===== config.mk =====
export PLATFORM = asap7
export DESIGN_NAME = pwm_fade_sequencer
export DESIGN_NICKNAME = d
export VERILOG_FILES = /design/src/rtl/pwm_fade_sequencer.sv
export SDC_FILE = /design/constraint.sdc
export NUM_CORES = 1
export LEC_CHECK = 0
export ABC_AREA = 0
export BUFFER_PORTS_ARGS = -buffer_cell BUFx2_ASAP7_75t_R
export CORE_ASPECT_RATIO = 0.6
export CORE_MARGIN = 1.5
export CORE_UTILIZATION = 40
export CORNER = BC
export DETAILED_ROUTE_END_ITERATION = 7
export GPL_ROUTABILITY_DRIVEN = 0
export PLACE_DENSITY = 0.69
export SETUP_SLACK_MARGIN = 15.0
export SYNTH_ARGS = -nofsm -noshare
export SYNTH_HDL_FRONTEND = slang
export SYNTH_SLANG_ARGS = --single-unit

===== constraint.sdc =====
# times in ps, capacitances in fF
create_clock -name clk -period 280 [get_ports clk]
set_input_delay 14 -clock clk [delete_from_list [all_inputs] [get_ports clk]]
set_output_delay 14 -clock clk [all_outputs]
set_load 2 [all_outputs]

===== src/rtl/pwm_fade_sequencer.sv =====
// pwm_fade_sequencer: breathing-pattern duty generator (ramp up, hold, ramp down, hold) for a PWM dimmer
module pwm_fade_sequencer #(
    parameter int DW = 4,
    parameter int TW = 16
) (
    input  logic          clk,
    input  logic          rst,
    input  logic          start,
    input  logic          stop,
    input  logic [DW-1:0] min_duty,
    input  logic [DW-1:0] max_duty,
    input  logic [TW-1:0] step_div,
    input  logic [7:0]    hold_steps,
    input  logic [7:0]    loop_count,
    output logic [DW-1:0] duty,
    output logic          busy,
    output logic          cycle_done,
    output logic          cfg_err
);
    typedef enum logic [2:0] {IDLE, UP, HOLD_HI, DOWN, HOLD_LO} state_t;
    state_t        state;
    logic [DW-1:0] mn, mx;
    logic [TW-1:0] sd, timer, eff;
    logic [7:0]    hs, lc, hcnt, lcnt, lcnt_inc;
    logic          tick;
    always_comb begin
        eff = sd == '0 ? TW'(1) : sd;
        tick = timer == eff - TW'(1);
        lcnt_inc = lcnt + 8'd1;
    end
    always_ff @(posedge clk) begin
        if (rst) begin
            state <= IDLE;
            duty <= '0;
            busy <= 1'b0;
            cycle_done <= 1'b0;
            cfg_err <= 1'b0;
            mn <= '0;
            mx <= '0;
            sd <= '0;
            hs <= '0;
            lc <= '0;
            timer <= '0;
            hcnt <= '0;
            lcnt <= '0;
        end else begin
            cycle_done <= 1'b0;
            cfg_err <= 1'b0;
            if (stop) begin
                state <= IDLE;
                duty <= '0;
                busy <= 1'b0;
                timer <= '0;
                hcnt <= '0;
            end else if (state == IDLE) begin
                if (start && min_duty < max_duty) begin
                    state <= UP;
                    busy <= 1'b1;
                    duty <= min_duty;
                    mn <= min_duty;
                    mx <= max_duty;
                    sd <= step_div;
                    hs <= hold_steps;
                    lc <= loop_count;
                    timer <= '0;
                    hcnt <= '0;
                    lcnt <= '0;
                end else if (start) begin
                    cfg_err <= 1'b1;
                end
            end else begin
                timer <= tick ? '0 : timer + TW'(1);
                if (tick) begin
                    case (state)
                        UP: begin
                            duty <= duty + DW'(1);
                            if (duty == mx - DW'(1)) begin
                                state <= HOLD_HI;
                                hcnt <= '0;
                            end
                        end
                        DOWN: begin
                            duty <= duty - DW'(1);
                            if (duty == mn + DW'(1)) begin
                                state <= HOLD_LO;
                                hcnt <= '0;
                            end
                        end
                        HOLD_HI: begin
                            hcnt <= hcnt == hs ? hcnt : hcnt + 8'd1;
                            if (hcnt == hs) state <= DOWN;
                        end
                        HOLD_LO: begin
                            if (hcnt == hs) begin
                                cycle_done <= 1'b1;
                                lcnt <= lcnt_inc;
                                if (lc != 8'd0 && lcnt_inc == lc) begin
                                    state <= IDLE;
                                    duty <= '0;
                                    busy <= 1'b0;
                                end else begin
                                    state <= UP;
                                end
                            end else begin
                                hcnt <= hcnt + 8'd1;
                            end
                        end
                        default: ;
                    endcase
                end
            end
        end
    end
endmodule


===== asap7_excerpts/config.mk =====
# From asap7/config.mk (excerpt)
# The design's config.mk overrides what is set with ?=.
export DONT_USE_CELLS          = *x1p*_ASAP7* *xp*_ASAP7*
export DONT_USE_CELLS          += SDF* ICG*
export MIN_ROUTING_LAYER       ?= M2
export MIN_CLK_ROUTING_LAYER   ?= M4
export MAX_ROUTING_LAYER       ?= M7

===== asap7_excerpts/tech.lef =====
# From asap7/lef/asap7_tech_1x_201209.lef (excerpt)
LAYER M1
  TYPE ROUTING ;
  DIRECTION VERTICAL ;
  PITCH 0.036 ;
  WIDTH 0.018 ;
END M1
LAYER M2
  TYPE ROUTING ;
  DIRECTION HORIZONTAL ;
  WIDTH 0.018 ;
  PITCH 0.045 0.036 ;
END M2
LAYER M3
  TYPE ROUTING ;
  DIRECTION VERTICAL ;
  PITCH 0.036 ;
  WIDTH 0.018 ;
END M3
LAYER M4
  TYPE ROUTING ;
  DIRECTION HORIZONTAL ;
  PITCH 0.048 ;
  WIDTH 0.024 ;
END M4
LAYER M5
  TYPE ROUTING ;
  DIRECTION VERTICAL ;
  PITCH 0.048 ;
  WIDTH 0.024 ;
END M5
LAYER M6
  TYPE ROUTING ;
  DIRECTION HORIZONTAL ;
  PITCH 0.064 ;
  WIDTH 0.032 ;
END M6
LAYER M7
  TYPE ROUTING ;
  DIRECTION VERTICAL ;
  PITCH 0.064 ;
  WIDTH 0.032 ;
  TYPE ROUTING ;
  DIRECTION VERTICAL ;
END M7
# From asap7/lef/asap7sc7p5t_28_R_1x_220121a.lef (excerpt)
SITE asap7sc7p5t
  CLASS CORE ;
  SIZE 0.054 BY 0.270 ;
END asap7sc7p5t

===== asap7_excerpts/setRC.tcl =====
# From asap7/setRC.tcl (excerpt)
# Resistance in kohm and capacitance in fF, per um of wire. Final timing uses extracted values instead.
set_layer_rc -layer M2 -resistance 4.62311E-02 -capacitance 1.84542E-01
set_layer_rc -layer M3 -resistance 3.63251E-02 -capacitance 1.53955E-01
set_layer_rc -layer M4 -resistance 2.03083E-02 -capacitance 1.89434E-01
set_layer_rc -layer M5 -resistance 1.93005E-02 -capacitance 1.71593E-01
set_layer_rc -layer M6 -resistance 1.18619E-02 -capacitance 1.76146E-01
set_layer_rc -layer M7 -resistance 1.25311E-02 -capacitance 1.47030E-01
set_wire_rc -signal -resistance 3.23151E-02 -capacitance 1.73323E-01
set_wire_rc -clock -resistance 5.13971E-02 -capacitance 1.44549E-01

===== asap7_excerpts/cells.lib =====
/* Parts of the Liberty data used for synthesis and timing (excerpt, values as in the source). It
   holds, for a selection of cell families, the type with the most total area after synthesis (run
   1). Some cells of the worst setup path after synthesis (run 1) are included. Some of that path's
   arcs have their delay table, in full. Further tables are examples, with their first few index
   points only. Units and nominal conditions, the same in each file, are given once. Other cells,
   attributes and tables are omitted. */
/* asap7/lib/NLDM/asap7sc7p5t_OA_RVT_FF_nldm_211120.lib.gz */
library (asap7sc7p5t_OA_RVT_FF_nldm_211120) {
  delay_model : table_lookup;
  capacitive_load_unit (1,ff);
  leakage_power_unit : "1pW";
  time_unit : "1ps";
  voltage_unit : "1V";
  nom_temperature : 0;
  nom_voltage : 0.77;
  operating_conditions (PVT_0P77V_0C) {
    process : 1;
    temperature : 0;
    voltage : 0.77;
  }
  power_lut_template (power_template_7x7_x1) {
    variable_1 : input_transition_time;
    variable_2 : total_output_net_capacitance;
  }
  cell (OA211x2_ASAP7_75t_R) {
    area : 0.11664;
    leakage_power () {
      value : 109.87;
    }
    pin (Y) {
      direction : output;
      function : "(A1 * B * C) + (A2 * B * C)";
      internal_power () {
        related_pin : "C";
        when : "(!A1 * A2 * B)";
        rise_power (power_template_7x7_x1) {
          index_1 ("5, 10");
          index_2 ("1.44, 2.88");
          values ( \
            "0.241871, 0.248194", \
            "0.239628, 0.245737" \
          );
        }
      }
    }
    pin (A1) {
      direction : input;
      capacitance : 0.541166;
    }
    pin (A2) {
      direction : input;
      capacitance : 0.570419;
    }
    pin (B) {
      direction : input;
      capacitance : 0.437017;
    }
    pin (C) {
      direction : input;
      capacitance : 0.447261;
    }
  }
}
/* asap7/lib/NLDM/asap7sc7p5t_SIMPLE_RVT_FF_nldm_211120.lib.gz */
library (asap7sc7p5t_SIMPLE_RVT_FF_nldm_250407) {
  lu_table_template (delay_template_7x7) {
    variable_1 : input_net_transition;
    variable_2 : total_output_net_capacitance;
  }
  cell (AND4x1_ASAP7_75t_R) {
    area : 0.10206;
    pin (Y) {
      direction : output;
      function : "(A * B * C * D)";
      timing () {
        related_pin : "C";
        timing_sense : positive_unate;
        timing_type : combinational;
        cell_rise (delay_template_7x7) {
          index_1 ("5, 10, 20, 40, 80, 160, 320");
          index_2 ("0.72, 1.44, 2.88, 5.76, 11.52, 23.04, 46.08");
          values ( \
            "21.228, 24.1138, 28.9572, 37.3467, 52.886, 83.1932, 143.601", \
            "21.9798, 24.868, 29.7015, 38.0986, 53.6316, 83.9564, 144.355", \
            "23.4164, 26.2972, 31.1271, 39.5331, 55.0666, 85.3881, 145.799", \
            "25.615, 28.5882, 33.5261, 42.048, 57.6613, 87.979, 148.364", \
            "29.1102, 32.1489, 37.1619, 45.7675, 61.5482, 92.0354, 152.426", \
            "34.3787, 37.5717, 42.7477, 51.4943, 67.2519, 97.8454, 158.496", \
            "41.9928, 45.6135, 51.1884, 60.309, 76.4172, 107.058, 167.746" \
          );
        }
      }
    }
    pin (A) {
      direction : input;
      capacitance : 0.65759;
    }
    pin (B) {
      direction : input;
      capacitance : 0.613859;
    }
    pin (C) {
      direction : input;
      capacitance : 0.612111;
    }
    pin (D) {
      direction : input;
      capacitance : 0.630056;
    }
  }
  cell (NAND2x1_ASAP7_75t_R) {
    area : 0.08748;
    cell_leakage_power : 73.0228;
    leakage_power () {
      value : 73.0228;
    }
    pin (Y) {
      direction : output;
      function : "(!A) + (!B)";
    }
    pin (A) {
      direction : input;
      capacitance : 1.07898;
    }
    pin (B) {
      direction : input;
      capacitance : 1.08055;
    }
  }
  cell (OR4x1_ASAP7_75t_R) {
    area : 0.10206;
    pin (Y) {
      direction : output;
      function : "(A) + (B) + (C) + (D)";
      timing () {
        related_pin : "B";
        timing_sense : positive_unate;
        timing_type : combinational;
        cell_fall (delay_template_7x7) {
          index_1 ("5, 10, 20, 40, 80, 160, 320");
          index_2 ("0.72, 1.44, 2.88, 5.76, 11.52, 23.04, 46.08");
          values ( \
            "23.7375, 26.6206, 31.3224, 39.2383, 53.3601, 80.29, 133.599", \
            "24.6858, 27.5613, 32.2623, 40.1823, 54.3012, 81.2437, 134.549", \
            "26.8262, 29.6945, 34.3977, 42.3257, 56.4516, 83.3903, 136.705", \
            "30.6761, 33.656, 38.4304, 46.4657, 60.6175, 87.5741, 140.866", \
            "36.7553, 39.7957, 44.6894, 52.8877, 67.3359, 94.4555, 147.783", \
            "47.0093, 50.2154, 55.2873, 63.6032, 78.1147, 105.36, 159.013", \
            "63.9752, 67.4709, 72.9623, 81.5975, 96.3486, 123.581, 177.147" \
          );
        }
      }
    }
    pin (A) {
      direction : input;
      capacitance : 0.65693;
    }
    pin (B) {
      direction : input;
      capacitance : 0.613645;
    }
    pin (C) {
      direction : input;
      capacitance : 0.612334;
    }
    pin (D) {
      direction : input;
      capacitance : 0.630443;
    }
  }
  cell (XNOR2x2_ASAP7_75t_R) {
    area : 0.16038;
    cell_leakage_power : 154.365;
    leakage_power () {
      value : 154.365;
    }
    pin (Y) {
      direction : output;
      function : "(A * B) + (!A * !B)";
    }
    pin (A) {
      direction : input;
      capacitance : 1.08224;
    }
    pin (B) {
      direction : input;
      capacitance : 1.01434;
    }
  }
}
/* asap7/lib/NLDM/asap7sc7p5t_SEQ_RVT_FF_nldm_220123.lib */
library (asap7sc7p5t_SEQ_RVT_FF_nldm_220123) {
  power_lut_template (passive_power_template_7x1) {
    variable_1 : input_transition_time;
  }
  cell (DFFHQNx1_ASAP7_75t_R) {
    area : 0.2916;
    leakage_power () {
      value : 150.698;
    }
    pin (QN) {
      direction : output;
      function : "IQN";
    }
    pin (CLK) {
      direction : input;
      capacitance : 0.52201;
      internal_power () {
        when : "(!D * !QN)";
        fall_power (passive_power_template_7x1) {
          index_1 ("5, 10, 20");
          values ( \
            "0.729938, 0.724046, 0.718802" \
          );
        }
      }
    }
    pin (D) {
      direction : input;
      capacitance : 0.62135;
    }
    ff (IQN,IQNN) {
      clocked_on : "CLK";
      next_state : "!D";
    }
  }
}

After elaboration in Yosys (flattened, before gate mapping)
Cells that the tools add are included.

Add/subtract/negate cells: 8. Multipliers: 0. Divide/modulo/power cells: 0. Magnitude comparators: 1. Eq/ne operators: 16. Shift operators: 0. Muxes and demuxes: 38. Bitwise logic cells: 4. Reductions and logical operators: 22.

Operators by type and width (count): $mux W8 (10); $mux W16 (4); $pmux W8 S3 (1); $mux W3 (7); $mux W4 (5); $ne A3 B3 Y1 const B (6); $add A16 B1 Y16 const B (1); $add A8 B1 Y8 const B (2); $eq A16 B16 Y1 (1); $eq A8 B8 Y1 (2); $logic_not A16 Y1 (1); $sub A16 B1 Y16 const B (1); $reduce_and A5 Y1 (3); $pmux W3 S4 (1); $pmux W4 S3 (1); $mux W1 (9); $add A4 B1 Y4 const B (2); $eq A4 B4 Y1 (2); $reduce_bool A2 Y1 (4); $reduce_bool A4 Y1 (2); $reduce_bool A8 Y1 (1); $sub A4 B1 Y4 const B (2); $reduce_and A7 Y1 (1); $eq A3 B2 Y1 const B (2); 13 further kinds (18).

Bits in registers: 82. Latch bits: 0. Memory bits (writable): 0. Memory bits (read-only): 0. Output and inout port bits: 7. Logic and storage cells: 102. Memories: 0.

Depth between registers and ports, before layout
Gate-level depths: netlist (run 1).

Depth after elaboration: 8. Depth in mapped cells: 11. Mapped depth without buffers: 9.

Worst setup path before layout (run 1)
No wires, ideal clock.

Path kind: flip-flop to flip-flop. From: register sd[14]. To: register busy. Arrival time: 276.8 ps. Data required time: 269.9 ps. Slack: -6.9 ps. Cell stages (with the launch flop): 11. Cells stage by stage: DFFHQNx1 AND4x1 BUFx6f AND5x1 OAI21x1 AO222x2 AO211x2 OR4x1 BUFx6f OR4x1 OA211x2.

Longest elaborated chain between the ends: 6.

RTL lines: start, declared (line 23) `logic [TW-1:0] sd, timer, eff;`; start signal, assigned (line 62) `sd <= step_div;`; $logic_not A16 Y1 (line 27) `eff = sd == '0 ? TW'(1) : sd;`; $mux W16 * (line 27); $sub A16 B1 Y16 * (line 28) `tick = timer == eff - TW'(1);`; $eq A16 B16 Y1 * (line 28); $reduce_bool A2 Y1 (no line) *; $reduce_and A5 Y1 (no line) *; end signal, assigned (line 35) `busy <= 1'b0;`; end signal, assigned (line 52) `busy <= 1'b0;`; end signal, assigned (line 58) `busy <= 1'b1;`; end, declared (line 16) `output logic busy,`.

Every way passes the cells marked *; elsewhere a longest branch is shown, timed or not. A chain may end at the register's enable or synchronous reset.

Final worst setup path (run 1)
From: register sd[7]. To: register state[1].

Longest elaborated chain between the ends: 6.

RTL lines: $logic_not A16 Y1 (line 27); $mux W16 * (line 27); $sub A16 B1 Y16 * (line 28); $eq A16 B16 Y1 * (line 28); $reduce_bool A2 Y1 (no line) *; $reduce_and A7 Y1 (no line) *; end signal, assigned (line 33) `state <= IDLE;`; end signal, assigned (line 50) `state <= IDLE;`; end signal, assigned (line 57) `state <= UP;`; end, declared (line 21) `state_t state;`.

Marked as above.

Cells and area after synthesis (run 1), for the excerpt's cell types
Cells by type: DFFHQNx1 (count 82, area 23.911 µm²); OA211x2 (count 54, area 6.299 µm²); NAND2x1 (count 67, area 5.861 µm²); XNOR2x2 (count 27, area 4.330 µm²); AND4x1 (count 14, area 1.429 µm²); OR4x1 (count 14, area 1.429 µm²); other types (36) (count 365, area 36.683 µm²); all cells (count 623, area 79.942 µm²).

Worst setup path after synthesis (run 1), arc by arc
No wires, ideal clock.

Path kind: flip-flop to flip-flop. Launch clock arrival: 0.0 ps.

Arcs: DFFHQNx1 (arc CLK to QN, edges rise to rise, input slew 0.0 ps, load capacitance 4.96 fF, arc delay 47.6 ps, output arrival 47.6 ps); AND4x1 (arc C to Y, edges rise to rise, input slew 37.5 ps, load capacitance 1.33 fF, arc delay 27.9 ps, output arrival 75.4 ps); BUFx6f (arc A to Y, edges rise to rise, input slew 14.6 ps, load capacitance 7.48 fF, arc delay 16.5 ps, output arrival 91.9 ps); AND5x1 (arc E to Y, edges rise to rise, input slew 11.0 ps, load capacitance 1.84 fF, arc delay 33.2 ps, output arrival 125.1 ps); OAI21x1 (arc A1 to Y, edges rise to fall, input slew 19.1 ps, load capacitance 1.76 fF, arc delay 10.1 ps, output arrival 135.2 ps); AO222x2 (arc C1 to Y, edges fall to fall, input slew 18.7 ps, load capacitance 1.88 fF, arc delay 32.5 ps, output arrival 167.7 ps); AO211x2 (arc B to Y, edges fall to fall, input slew 12.5 ps, load capacitance 1.13 fF, arc delay 18.1 ps, output arrival 185.8 ps); OR4x1 (arc B to Y, edges fall to fall, input slew 7.1 ps, load capacitance 1.33 fF, arc delay 26.6 ps, output arrival 212.4 ps); BUFx6f (arc A to Y, edges fall to fall, input slew 13.1 ps, load capacitance 6.12 fF, arc delay 16.1 ps, output arrival 228.5 ps); OR4x1 (arc B to Y, edges fall to fall, input slew 8.7 ps, load capacitance 0.43 fF, arc delay 23.3 ps, output arrival 251.8 ps); OA211x2 (arc B to Y, edges fall to fall, input slew 8.4 ps, load capacitance 0.62 fF, arc delay 25.0 ps, output arrival 276.8 ps).

Arrival time: 276.8 ps. Data required time: 269.9 ps. Slack: -6.9 ps.

==> results.md, run 1 <==
- Status: complete, no violations
- Synthesized flop and latch total: just over 80
- Post-layout util: about half
- Power Density: roughly 13000 nW/um^2
- H-tree depth reported by CTS: 3
- Final wirelength: roughly 1.9 mm
- Share of synthesized registers carrying an async set or reset: 0%
- Via count: roughly 6600
- Synthesis Warnings: 1
- Slowest cell on crit path: DFFHQNx1
- Synth Area per Inst: 0.1283 um^2
- Per-cell routed wire length: around 2.2 um
- Worst Setup SP: sd[7]
- Row count: 40
- Sequential share of the synthesized area: between 20% and 30%
- Diodes inserted: 0
- WP data arrival: 323 ps
- First-pass GRT wire length: between 2 and 3 mm
- CP Capture Type: flip-flop
- CP Launch Type: flip-flop
- Clock Tree Root: BUFx4
- Fill count: 979
- Peak Freq: between 3000 and 4000 MHz
- Worst slew pin tran: 99.35 ps
- Final nets: around 840
- RR Startpoint: sd[7]
- Layout cell share with drive strength beyond 1: slightly below 50%
- Initial Util: about two fifths
- Setup Viol. Count Final: 0
- Drt drc: 0
- Period utilization: 97.98%
- Cell breakdown of the critical path: AND4x1, BUFx6f, BUFx6f, NAND3x2, OR3x1, AOI21x1, OA21x2, BUFx3, AND5x2, NOR2x1, OA221x2
- Critical path endpoint: state[1]
- CTS clock-pin slew for the worst setup and hold paths: about 19 ps
- Worst R2R End: state[1]
- Top Ports: approximately 50
- Total die area: about 300 um^2
- CORE AREA: approximately 200 um^2
- Vias per cell: roughly 7.5
- Sink Count: slightly above 80
- Most frequent cells after synthesis: 82 x DFFHQNx1, 67 x NAND2x1, 61 x INVx1
- Clock Skews: about 3.4 ps
- Synthesis-to-layout area growth: 22.76%
- Clk buf depth: 2
- PortBufs: 50
- Relative slew slack: between 60 and 70%
- Setup_tns: 0 ps
- Grt ovf: 0
- Area leader, netlist: DFFHQNx1
- # Max-Cap Violations: 0
- Library cells used by synthesis: 42
- DRT antenna net count: 0
- CTS tree: built
- CP peak stage delay: ~45 ps
- Largest net degree at the start of global routing: 43
- Vias in the first global route: just under 6000
- R2R depth: 11
- Sequential cell area: between 20 and 25 um^2
- Final Hold Vio Count: 0
- Most common cell in the synthesized netlist: DFFHQNx1
- DRT Pass-1 Iters: 4
- VDD IR-drop max: 3964 uV
- Syn Inst Count: 623
- CP dominant cell by count: BUFx6f
- Synthesized Nets: 668
- Share of Yosys cell area claimed by the top area cell type: ~30%
- Worst hold slack: about 2.2 ps
- Die Height: around 14 um
- RSZ-0062 raised after global routing: true
- Final min period: between 200 and 300 ps
- Fin. max-slew vios: 0
- CTS Buf Count: 9
- Critical path class: flip-flop to flip-flop
- Static Leakage: between 60 and 70 nW
- Top cells by area, synth: DFFHQNx1 30%, OA211x2 7.9%, NAND2x1 7.3%, XNOR2x2 5.4%, AND3x1 3.7%
- Worst-path fanout max: 8
- Number of DRC markers in iteration 0: about 150
- Reg2reg setup slack: around 5.7 ps
- Chip width: 21.25 um
- DPL Wire Length: about 1.4 mm
- Post-Syn Area: approximately 80 um^2
- Global-route usage over all layers: slightly below 8%
- Synth Flop Type: DFFHQNx1
- Footprint of the multi-input gates: around 51 um^2
- WP data required: approximately 330 ps
- Clock Latency Late Sink: 49 ps
- Tightest Hold Check Type: input port to flip-flop
==> metal layers <==
metal | GRT usage, % | up-vias | wire length (um)
M5 | 0.9092 | 0 | 21
M7 | 0 | - | 0
M3 | 12.65 | 396 | 761
M1 | - | 2578 | -
M2 | 21.47 | 3574 | 895
M6 | 0 | 0 | 0
M4 | 2.579 | 22 | 211
==> cells by family after synthesis <==
group / count (synthesis) / synth area share [%]
buffers and inverters: 102 / 7.697
XOR/XNOR: 37 / 7.423
flip-flops: 82 / 29.91
adder cells (fa/ha/maj): 1 / 0.2553
AND/OR/NAND/NOR: 232 / 28.42
AO/OA/AOI/OAI: 169 / 26.30
==> what timing repair did <==
action	CTS	global route
pin swaps	11	15
setup buffers	5	4
hold endpoints to repair	46	0
gates resized for setup	5	7
cloned	0	0
hold buffers	85	0
setup endpoints to repair	34	36
==> registers in the layout, summed over array words and instances (netlist names) <==
| signal | count |
|---|---|
| hcnt | 8 |
| timer | 16 |
| cycle_done | 1 |
| state | 3 |
| mx | 4 |
| lcnt | 8 |
| mn | 4 |
| duty | 4 |
| lc | 8 |
| hs | 8 |
| sd | 16 |
| busy | 1 |
| cfg_err | 1 |
==> cells in the final DEF, fill, tap and decap left out, drive strengths merged <==
master and n:
AND2 19, AND3 36, AND4 17, AND5 13, AO21 16, AO211 7
AO22 4, AO221 6, AO222 2, AO31 1, AO32 10, AOI21 12
AOI211 3, AOI22 2, BUF 215, DFFHQN 82, FA 1, INV 61
NAND2 67, NAND3 6, NOR2 16, NOR3 6, OA21 19, OA211 54
OA22 1, OA221 1, OA31 3, OAI21 25, OAI22 3, OR2 8
OR3 27, OR4 14, OR5 3, XNOR2 27, XOR2 10
==> worst max-delay path: cells and delay by family (launching register included) <==
| family | cells | cell delay, ps |
|---|---|---|
| buffers and inverters | 3 | 46 |
| and+or+nand+nor | 5 | 101 |
| AOI/OAI and AO/OA | 3 | 75 |
| DFF | 1 | 45 |
==> stage by stage <==
step | setup WS, ps | cells | power, mW | cell area, um^2
6_report | 5.655 | 877 | 1.268 | 98.14
5_1_grt | -1.116 | 877 | 1.300 | 98.14
4_1_cts | 5.732 | 873 | 1.256 | 97.26
3_5_place_dp | -4.394 | 769 | 0.8857 | 88.14
3_3_place_gp | -1.383 | 769 | 0.8807 | 88.14
2_1_floorplan | -2.681 | 623 | 0.8117 | 80.31
==> final cells by class <==
class	instances	share of cell area, %
tap	80	2.377
inverter	61	2.719
sequential	82	24.44
clock buffer	14	2.139
timing repair buffer	201	16.51
multi-input combinational	439	51.82
==> power by group <==
group / internal [mW] / switching, mW
Combinational: 0.227 / 0.209
Clock: 0.193 / 0.153
Sequential: 0.468 / 0.0181
Total: 0.888 / 0.380
==> worst min path at each step <==
stage	start	end	slack (ps)	depth (start not counted)
detailed placement	start	cfg_err	29	2
finish	max_duty[3]	mx[3]	2	3
global route	max_duty[3]	mx[3]	0.09	3
CTS	max_duty[3]	mx[3]	0.7	3
global placement	start	cfg_err	29	2
floorplan	start	cfg_err	13	1
No activity file was read; power rests on OpenSTA's default activity.
==> inputs of run 2 (changes only) <==
Settings changed: BUFFER_PORTS_ARGS -buffer_cell BUFx2_ASAP7_75t_R to -buffer_cell BUFx4_ASAP7_75t_R.
==> results.md, run 2 (synthesis results as in run 1) <==
- Status: complete, no violations (unchanged)
- Diodes inserted: 0 (unchanged)
- Chip width: 21.25 um (unchanged)
- Largest regs: sd: 16 flops, timer: 16 flops (unchanged)
- Global-route usage over all layers: 7.542% (was 7.689%)
- Critical path endpoint: hcnt[3] (was state[1])
- Clock Latency Late Sink: 51 ps (was 49 ps)
- Vias in the first global route: 5793 (was 5962)
- Psw: 0.3856 mW (was 0.3802 mW)
- Drt drc: 0 (unchanged)
- Final min period: 273.0 ps (was 274.3 ps)
- Non-filler cells, final: 867 (was 877)
- Tightest Hold Check Type: input port to flip-flop (unchanged)
- DR WL M3: 766 um (was 761 um)
- CP Launch Type: flip-flop (unchanged)
- Reg2reg setup slack: 7 ps (was 6 ps)
- Worst Setup SP: sd[8] (was sd[7])
- CP top delay family: compound AO/OA/AOI/OAI gates (was simple AND/OR/NAND/NOR gates)
- PortBufs: 50 (unchanged)
- VDD IR-drop max: 4522 uV (was 3964 uV)
- WP data arrival: 313 ps (was 323 ps)
- Synthesis-to-layout area growth: 22.94% (was 22.76%)
- Grt ovf: 0 (unchanged)
- Layout cell share with drive strength beyond 1: 47.52% (was 48.56%)
- Clk pwr share: 24.6% (was 27.3%)
- Via count: 6595 (was 6570)
- Worst-path fanout max: 7 (was 8)
- First-pass GRT wire length: 2.951 mm (was 2.979 mm)
- Critical path class: flip-flop to flip-flop (unchanged)
- DRT antenna net count: 0 (unchanged)
- M2 wire length: 894 um (was 895 um)
- Number of DRC markers in iteration 0: 145 (was 147)
- Int Power: 0.8419 mW (was 0.8882 mW)
- CP peak stage delay: 42 ps (was 45 ps)
- # Max-Cap Violations: 0 (unchanged)
- Power Density: 12490 nW/um^2 (was 12920 nW/um^2)
- RR Startpoint: sd[8] (was sd[7])
- Setup Viol. Count Final: 0 (unchanged)
- RSZ-0062 raised after global routing: true (unchanged)
- CTS clock-pin slew for the worst setup and hold paths: 18 ps (was 19 ps)
- Largest net degree at the start of global routing: 35 (was 43)
- Total die area: 296.4 um^2 (unchanged)
- H-tree depth reported by CTS: 3 (unchanged)
- Static Leakage: 67.56 nW (was 66.04 nW)
- Sink Count: 82 (unchanged)
- CP dominant cell by count: OA21x2 (was BUFx6f)
- Commonest non-fill, non-tap cell in the layout: DFFHQNx1 (was BUFx2)
- Worst hold slack: 2.514 ps (was 2.211 ps)
- Min-delay src: step_div[15] (was max_duty[3])
- Final nets: 827 (was 839)
- Fill count: 958 (was 979)
- Dpl cells: 767 (was 769)
- Die Height: 13.95 um (unchanged)
- Cell breakdown of the critical path: AND4x1, BUFx6f, BUFx4f, AO211x2, AO21x1, OA211x2, OA21x2, AND5x2, OA21x2, AO32x1 (was AND4x1, BUFx6f, BUFx6f, NAND3x2, OR3x1, AOI21x1, OA21x2, BUFx3, AND5x2, NOR2x1, OA221x2)
- Fin. max-slew vios: 0 (unchanged)
- Clock Tree Root: BUFx4 (unchanged)
- Relative slew slack: 58.43% (was 68.95%)
- Final Hold Vio Count: 0 (unchanged)
- Wire length on M4: 250 um (was 211 um)
- Peak Freq: 3662 MHz (was 3645 MHz)
- Slowest cell on crit path: DFFHQNx1 (unchanged)
- CP Capture Type: flip-flop (unchanged)
- Bufs and invs on worst path: 2 (was 3)
- DPL Wire Length: 1.440 mm (was 1.433 mm)
- Vias per cell: 7.607 (was 7.491)
- DRT Pass-1 Iters: 4 (unchanged)
- CTS Buf Count: 9 (unchanged)
- Clock Skews: 4.907 ps (was 3.381 ps)
- WP data required: 320 ps (was 329 ps)
- Clk buf depth: 2 (unchanged)
- Switching share of power: 31.41% (was 29.97%)
- Worst slew pin tran: 133.0 ps (was 99.35 ps)
- Worst R2R End: hcnt[3] (was state[1])
- Comb power frac: 35.7% (was 34.4%)
- Row count: 40 (unchanged)
- Per-cell routed wire length: 2.227 um (was 2.156 um)
- Initial Util: 40.68% (unchanged)
- Most frequent cells in the layout: 77 x DFFHQNx1, 70 x BUFx2, 66 x NAND2x1 (was 136 x BUFx2, 77 x DFFHQNx1, 67 x NAND2x1)
- Final wirelength: 1.931 mm (was 1.891 mm)
- Period utilization: 97.51% (was 97.98%)
- R2R depth: 10 (was 11)
- CTS tree: built (unchanged)
- Top Ports: 51 (unchanged)
- Cell depth of the worst setup path: 10 (was 11)
- Sequential Power Share: 39.7% (was 38.3%)
- CORE AREA: 196.5 um^2 (unchanged)
run 2: changes by cell type in the layout (fill, tap and decap cells not counted), sizes merged:
cell | before | now
INV | 61 | 64
AND4 | 17 | 18
BUF | 215 | 201
run 2: layer usage:
layer	GRT usage, %	vias to the layer above	share of wire (%)
M5	0.8266	2	1.0
M2	20.83	3554	46
M1	-	2560	-
M7	0	-	0
M6	0	0	0
M4	2.903	32	13
M3	12.36	447	40
run 2: what timing repair did:
item                                    CTS  global route
cloned                                    0             1
resized for setup                         1            17
endpoints found under the hold margin    47             7
setup buffers                             1            14
endpoints found under the setup margin   20            37
pin swaps                                 1            20
hold buffers                             61             7
run 2: worst min path at each step:
stage,cells past startpoint,endpoint
final,3,sd[15]
after global routing,3,sd[6]
after CTS,3,sd[2]
after detailed placement,2,cfg_err
after floorplan,1,cfg_err
after global placement,2,cfg_err
run 2: stage by stage:
step | area, um^2 | setup TNS (ps) | utilization, % | worst slack, ps | power (mW)
2_1_floorplan | 80.31 | -2.681 | - | -2.681 | 0.8117
3_3_place_gp | 89.48 | 0 | 45.53 | 8.498 | 0.8844
3_5_place_dp | 89.48 | 0 | 45.53 | 6.656 | 0.8889
4_1_cts | 95.85 | 0 | 48.77 | 10.30 | 1.196
5_1_grt | 98.28 | 0 | 50.01 | 1.750 | 1.258
6_report | 98.28 | 0 | 50.01 | 6.959 | 1.228
run 2: area by class of cell:
type | count | area, um^2 | share of cell area, %
multi-input cells | 440 | 50.49 | 51.37
flip-flops and latches | 82 | 23.98 | 24.40
repair buffers | 188 | 17.03 | 17.33
inverters | 61 | 2.668 | 2.715
well taps | 80 | 2.333 | 2.374
clock buffers | 13 | 1.531 | 1.558
clock inverters | 3 | 0.2479 | 0.2522
run 2: power by group through the flow:
stage               Sequential (mW)  Combinational (mW)  Clock (mW)
global placement              0.503               0.381           0
CTS                           0.486               0.407       0.303
detailed placement            0.503               0.386           0
floorplan                     0.506               0.306           0
finish                        0.487               0.439       0.302
global route                  0.488               0.455       0.316
run 2: tightest hold or removal path, stage by stage:
cell and delay (ps):
BUFx2 10, BUFx4 17, OA211x2 21
